==> src/rtl/core_pkg.sv <==
// Shared core definitions: memory-port owner states, funct3 encodings and
// the default placement of the data region in the unified memory.
package core_pkg;

    typedef enum logic [1:0] {
        OWN_NONE  = 2'd0,
        OWN_IF    = 2'd1,
        OWN_DLOAD = 2'd2
    } owner_e;

    localparam logic [2:0] FUNCT3_WORD       = 3'b010;
    localparam int         DATA_BASE_DEFAULT = 88;

    // Width of a counter that must reach max_val; never narrower than one bit.
    function automatic int cnt_width(input int max_val);
        return (max_val < 1) ? 1 : $clog2(max_val + 1);
    endfunction

endpackage

==> src/rtl/starve_counter.sv <==
// Saturating counter of consecutive data grants taken while a fetch waits.
// Clear wins over increment; full flags the saturation value.
module starve_counter
    import core_pkg::*;
#(
    parameter int MAX_VAL = 4,
    parameter int W       = cnt_width(MAX_VAL)
) (
    input  logic         clk,
    input  logic         rst,
    input  logic         inc,
    input  logic         clr,
    output logic [W-1:0] cnt,
    output logic         full
);

    assign full = (cnt == W'(MAX_VAL));

    // Count up to MAX_VAL and stick there until the fetch side gets a slot.
    // NOTE: sequential state is written with <= so every flop samples pre-edge values.
    always_ff @(posedge clk or posedge rst) begin
        if (rst) begin
            cnt <= '0;
        end else if (clr) begin
            cnt <= '0;
        end else if (inc && !full) begin
            cnt <= cnt + W'(1);
        end
    end

endmodule

==> src/rtl/mem_port_arbiter.sv <==
// Arbiter for the single-port unified memory shared by fetch and MEM stage.
// Data wins conflicts until the starvation counter saturates; read data is
// registered and returned one cycle after the grant to the slot's owner.
module mem_port_arbiter
    import core_pkg::*;
#(
    parameter int ADDR_W     = 8,
    parameter int DATA_BASE  = DATA_BASE_DEFAULT,
    parameter int STARVE_MAX = 4
) (
    input  logic              clk,
    input  logic              rst,
    // fetch port
    input  logic              if_req,
    input  logic [31:0]       if_addr,
    output logic              if_gnt,
    output logic              if_rvalid,
    output logic [31:0]       if_rdata,
    // data port
    input  logic              d_req,
    input  logic              d_we,
    input  logic [2:0]        d_funct3,
    input  logic [31:0]       d_addr,
    input  logic [31:0]       d_wdata,
    output logic              d_gnt,
    output logic              d_rvalid,
    output logic [31:0]       d_rdata,
    // pipeline control
    output logic              fetch_stall,
    // memory side
    output logic              mem_read,
    output logic              mem_write,
    output logic [2:0]        mem_funct3,
    output logic [ADDR_W-1:0] mem_addr,
    output logic [31:0]       mem_wdata,
    input  logic [31:0]       mem_rdata
);

    localparam int                CNT_W    = cnt_width(STARVE_MAX);
    localparam logic [ADDR_W-1:0] DATA_OFS = ADDR_W'(DATA_BASE);

    logic             starve_full;
    logic [CNT_W-1:0] starve_cnt;
    owner_e           state;

    // Upper address bits are outside the memory and intentionally dropped.
    logic unused_addr_bits;
    assign unused_addr_bits = ^{if_addr[31:ADDR_W], d_addr[31:ADDR_W]};

    // Data has priority unless the fetch side has waited STARVE_MAX grants;
    // both grants are forced low while reset is asserted.
    assign d_gnt       = ~rst & d_req & ~(if_req & starve_full);
    assign if_gnt      = ~rst & if_req & (~d_req | starve_full);
    assign fetch_stall = if_req & ~if_gnt;

    starve_counter #(
        .MAX_VAL (STARVE_MAX),
        .W       (CNT_W)
    ) u_starve (
        .clk  (clk),
        .rst  (rst),
        .inc  (d_gnt & if_req),
        .clr  (if_gnt),
        .cnt  (starve_cnt),
        .full (starve_full)
    );

    // Steer the granted requester onto the memory strobes; idle drives zeros.
    // NOTE: every output gets a default first so no latch is inferred.
    always_comb begin
        mem_read   = 1'b0;
        mem_write  = 1'b0;
        mem_funct3 = 3'b000;
        mem_addr   = '0;
        mem_wdata  = '0;
        if (if_gnt) begin
            mem_read   = 1'b1;
            mem_funct3 = FUNCT3_WORD;
            mem_addr   = if_addr[ADDR_W-1:0];
        end else if (d_gnt) begin
            mem_read   = ~d_we;
            mem_write  = d_we;
            mem_funct3 = d_funct3;
            mem_addr   = d_addr[ADDR_W-1:0] + DATA_OFS;
            mem_wdata  = d_wdata;
        end
    end

    // Owner FSM plus response capture: remember who owns the read in flight
    // and latch memory data into that requester's register at the grant edge.
    // NOTE: the rdata registers are reset too, so a read lost to reset never
    // leaves stale data visible afterwards.
    always_ff @(posedge clk or posedge rst) begin
        if (rst) begin
            state    <= OWN_NONE;
            if_rdata <= '0;
            d_rdata  <= '0;
        end else begin
            if (if_gnt) begin
                state    <= OWN_IF;
                if_rdata <= mem_rdata;
            end else if (d_gnt && !d_we) begin
                state    <= OWN_DLOAD;
                d_rdata  <= mem_rdata;
            end else begin
                state    <= OWN_NONE;
            end
        end
    end

    assign if_rvalid = (state == OWN_IF);
    assign d_rvalid  = (state == OWN_DLOAD);

endmodule

==> config.mk <==
export PLATFORM = ihp-sg13g2
export DESIGN_NAME = mem_port_arbiter
export DESIGN_NICKNAME = d
export VERILOG_FILES = /design/src/rtl/core_pkg.sv /design/src/rtl/starve_counter.sv /design/src/rtl/mem_port_arbiter.sv
export SDC_FILE = /design/constraint.sdc
export NUM_CORES = 1
export LEC_CHECK = 0
export ABC_AREA = 1
export ABC_CLOCK_PERIOD_IN_PS = 5200
export BUFFER_PORTS_ARGS = -buffer_cell sg13g2_buf_2
export CAP_MARGIN = 5
export CELL_PAD_IN_SITES_DETAIL_PLACEMENT = 1
export CELL_PAD_IN_SITES_GLOBAL_PLACEMENT = 2
export CORE_MARGIN = 17
export CORE_UTILIZATION = 27
export DETAILED_ROUTE_END_ITERATION = 6
export GPL_TIMING_DRIVEN = 1
export PLACE_DENSITY_LB_ADDON = 0.1
export REMOVE_ABC_BUFFERS = 1
export SYNTH_ARGS = -nofsm -noshare
export SYNTH_HDL_FRONTEND = slang
export SYNTH_SLANG_ARGS = --single-unit
==> constraint.sdc <==
create_clock -name clk -period 5.2 [get_ports clk]
set_clock_uncertainty 0.2 [all_clocks]
set_input_delay 0.26 -clock clk [delete_from_list [all_inputs] [get_ports clk]]
set_output_delay 0.26 -clock clk [all_outputs]
set_load 0.02 [all_outputs]
* Word level (Yosys, flattened, before mapping)
Cells that the tools add are included.
** Operators by class
- $add $sub $neg :: 2
- Multiply operators :: 0
- Div/mod/pow operators :: 0
- Magnitude comparators :: 0
- Equal/unequal tests :: 3
- Shift-type cells :: 0
- Muxes and demuxes :: 14
- Bitwise gates (word level) :: 13
- Reductions and logical operators :: 6
** Operators with widths (count)
- 32-bit 2-to-1 mux :: 2
- 8-bit 2-to-1 mux :: 2
- 3-bit 2-to-1 mux :: 4
- 8-bit by 7-bit adder with 8-bit output (second input constant) :: 1
- 1-bit AND :: 7
- 1-bit NOT :: 5
- 1-bit 2-to-1 mux :: 4
- 2-bit 2-to-1 mux :: 2
- 3-bit by 1-bit adder with 3-bit output (second input constant) :: 1
- 3-bit == test (second input constant) :: 1
- 2-bit by 1-bit == test with 1-bit output (second input constant) :: 1
- 2-bit == test (second input constant) :: 1
- 1-bit logical AND :: 2
- 1-bit zero test :: 2
- 2-bit AND reduction :: 1
- 2-bit nonzero test :: 1
- 1-bit bitwise OR :: 1
** Word-level totals
- Register bits after elaboration :: 69
- Bits in latches :: 0
- Bits in writable memories :: 0
- Bits in read-only memories :: 0
- Input bits :: 136
- Output and inout bits :: 114
- Memories kept :: 0

* Longest topological paths before layout
- Depth after elaboration :: 8
- Depth in mapped cells :: 8

* By module
Synthesis repeated with hierarchy kept, for this count alone.
** Unflattened totals
- Cells, all modules :: 351
- Area total of the unflattened synthesis :: 5624.6 um^2
** Modules (own cells, without submodules)
- mem_port_arbiter :: times used 1, cells an instance 332, area each 5356.1 um^2, sequential area each 3233.3 um^2
- starve_counter :: times used 1, cells an instance 19, area each 268.5 um^2, sequential area each 147.0 um^2

* Least setup slack after synthesis
No wires, ideal clock.
- Path type :: in2out
- Start point :: input if_req
- End point :: output mem_addr[0]
- Arrival :: 0.808 ns
- Slack :: 3.932 ns
- Stages on the path :: 6
- Buffers on the path :: 2
- Path through :: inv_1 > nor2_2 > nand2_1 > buf_4 > buf_4 > o21ai_1
** On the way
- Longest elaborated chain between the ends :: 5
** Ends and longest elaborated chain
- start: declaration :: RTL line mem_port_arbiter.sv:14 : input logic if_req,
- 1-bit AND :: RTL line mem_port_arbiter.sv:52 : assign d_gnt = ~rst & d_req & ~(if_req & starve_full);
- 1-bit NOT :: RTL line mem_port_arbiter.sv:52
- 1-bit AND :: RTL line mem_port_arbiter.sv:52
- 8-bit 2-to-1 mux :: RTL line mem_port_arbiter.sv:80 : end else if (d_gnt) begin
- 8-bit 2-to-1 mux * :: RTL line mem_port_arbiter.sv:76 : if (if_gnt) begin
- end: declaration :: RTL line mem_port_arbiter.sv:34 : output logic [ADDR_W-1:0] mem_addr,
Mark *: on every way between the ends. The rest lies on a longest branch, timed or not.

* Worst setup path after layout
- Start point :: input d_req
- End point :: output mem_wdata[13]
** On the way
- Longest elaborated chain between the ends :: 4
** Ends and longest elaborated chain
- start: declaration :: RTL line mem_port_arbiter.sv:20 : input logic d_req,
- 1-bit AND or 1-bit NOT (tied branches) :: RTL line mem_port_arbiter.sv:52, mem_port_arbiter.sv:53
- 1-bit AND or 1-bit bitwise OR (tied branches) :: RTL line mem_port_arbiter.sv:52, mem_port_arbiter.sv:53
- 32-bit 2-to-1 mux or 1-bit AND (tied branches) :: RTL line mem_port_arbiter.sv:80, mem_port_arbiter.sv:53
- 32-bit 2-to-1 mux * :: RTL line mem_port_arbiter.sv:76
- end: declaration :: RTL line mem_port_arbiter.sv:35 : output logic [31:0] mem_wdata,
Marks and branches as above.

==> impl_metrics.json <==
{
  "worstHoldEndpoint": "u_starve.cnt[0]",
  "antenna_left": 0,
  "wl_metal3_mm": 9.09,
  "areaGrowthSynthToFinish_pct": 49.3,
  "pin_count": 250,
  "drive_gt1_share_pct": 40.5,
  "drt-metal2-wl_mm": 8.20,
  "core_um2": 22200,
  "min_path_cells": 4,
  "fin_nets": 783,
  "drtIter0Drc": 98,
  "wl_per_cell_um": 26.5,
  "via_per_inst": 4.86,
  "outcome": "finished with violations",
  "r2r-start": "u_starve.cnt[0]",
  "p_per_area_nw_per_um2": 201,
  "cts-root-buf": "buf_8",
  "clk_pin_slew_ps": 30,
  "synth.avg_cell_area_um2": 16.4,
  "layout_commonest_cell": "buf_2",
  "drc": 0,
  "max_cap_viol_count": 0,
  "via_count": 3190,
  "num-fill-cells": 1595,
  "grt_max_degree": 17,
  "syn_area_um2": 6170,
  "critPathLaunchType": "input pin",
  "cts_tree": "done",
  "violations": "max-fanout violations",
  "rows": 39,
  "p_total_mw": 1.85,
  "rsz0062_at_grt": "false",
  "grt_pass1_wl_mm": 26.0,
  "synth_ff_type": "dfrbpq_1",
  "path_class": "input pin to output pin",
  "die_y_um": 185,
  "dr_wl_metal4_um": 79,
  "start_util_pct": 27.8,
  "fp.dieW_um": 185,
  "leakage_nw": 827,
  "reg2reg_slack_ps": 3270,
  "slew_violations": 0,
  "n_tap_cell": 0,
  "clock_sinks": 69,
  "yosysUniqueCellTypes": 21,
  "cp_max_fo": 8,
  "grt_overflow": 0,
  "endpoint_kind": "output pin",
  "worstMarginPinSlew_ps": 636,
  "dp_hpwl_mm": 14.3,
  "final_cell_mix": "buf_2, nand2_1, dfrbpq_1",
  "fmaxAchievable_mhz": 463,
  "pre_cts_ws_ps": 3090,
  "hp-class": "input pin to flip-flop",
  "cts_buffer_depth": 2,
  "slew_headroom_pct": 74.6,
  "yosysWarnings": 1,
  "cts-buffers-inserted": 17,
  "finalSetupTns_ps": 0,
  "worst_ep_required_time_ps": 4740,
  "ys_ff_latch": 69,
  "portBuffers": 201,
  "antenna_found_initial": 0,
  "syn_inst": 376,
  "clk_latency_ps": 290,
  "drv_fanout": 1,
  "finalSetupViolations": 0,
  "cts_htree_levels": 4,
  "setup_slack_ps": 3040,
  "firstDrtPassIters": 4,
  "track_usage_pct": 6.86,
  "die-area_um2": 34300,
  "post-route-period-util_pct": 41.6,
  "place_congestion": 0.628,
  "period_needed_ps": 2160,
  "routed_wirelength_mm": 17.4,
  "arrival_ps": 1700,
  "cts_resized": 0,
  "grt_pass1_vias": 3724,
  "hold_violations": 0,
  "rr_worst_depth": 8,
  "ys_seq_area_share_pct": 54.8,
  "ir_drop_uv": 3330,
  "diodes": 0,
  "min_from": "rst",
  "r2r-end": "d_rdata[14]"
}
==> state kept, by name, indices dropped and copies added (netlist names) <==
signal,cells
if_rdata,32
u_starve.cnt,3
state,2
d_rdata,32
==> what timing repair did <==
action | CTS | global route
hold buffers | 33 | 0
setup buffers | 0 | 0
endpoints found under the hold margin | 65 | 0
==> area by class of cell <==
cell class	count	area (um2)	area share, %
clock inverter	11	59.9	0.650
clock buffer	17	749	8.14
timing repair buffer	271	2630	28.6
multi-input combinational	244	2120	23.0
sequential	69	3380	36.7
inverter	44	270	2.94
==> power breakdown <==
group	switching [mW]	total [mW]	internal [mW]
registers	0.0365	0.885	0.848
logic	0.171	0.305	0.134
clock network	0.192	0.659	0.466
==> metrics by stage <==
stage | hold slack (ps) | area (um2) | utilization (%) | cells
after CTS | 26.7 | 9210 | 41.5 | 656
after floorplan | 91.5 | 5770 | - | 357
after detailed placement | 81.4 | 7860 | 35.4 | 595
after global placement | 77.9 | 7860 | 35.4 | 595
final | 40.0 | 9210 | 41.5 | 656
after global routing | 53.6 | 9210 | 41.5 | 656
==> synthesized netlist by cell type (2+ instances only) <==
| master | count | area [um2] |
|---|---|---|
| nor2_2 | 2 | 21.8 |
| o21ai_1 | 42 | 381 |
| buf_4 | 9 | 131 |
| dfrbpq_1 | 69 | 3380 |
| nand2_2 | 43 | 468 |
| nand2_1 | 102 | 740 |
| xor2_1 | 2 | 29.0 |
| nor2_1 | 6 | 43.5 |
| nor3_1 | 3 | 27.2 |
| buf_1 | 2 | 14.5 |
| inv_1 | 42 | 229 |
| buf_8 | 5 | 118 |
| nand3_1 | 3 | 27.2 |
| nor2b_1 | 37 | 336 |
| buf_16 | 3 | 136 |
==> worst max path at each step <==
stage / startpoint / end / slack [ps]
after floorplan: if_req / mem_addr[3] / 2880
after global placement: d_req / d_rdata[6] / 3100
after detailed placement: d_req / d_rdata[14] / 3090
after CTS: d_req / mem_wdata[13] / 3000
after global routing: d_req / mem_funct3[2] / 2890
final: d_req / mem_wdata[13] / 3040
==> critical path, stage by stage <==
cell and delay, ps:
dlygate4sd3_1 360, buf_2 90, nor2b_2 120, nand2_2 100, buf_1 140, buf_1 150, buf_1 140, buf_1 140
nor2b_1 80, buf_2 120
==> cells by family after synthesis <==
group / share of synthesized area, %
compound gates: 6.32
simple gates: 27.3
buf+inv: 10.9
xor+xnor: 0.706
flops: 54.8
==> routing by layer <==
metal   share of wire, %  vias to the layer above  GRT usage (%)
Metal1                 -                     1751              -
Metal2                47                     1430           14.6
Metal3                52                        9           12.9
Metal4              0.45                        0              0
Metal5                 0                        -              0
(Power assumes the default switching activity.)
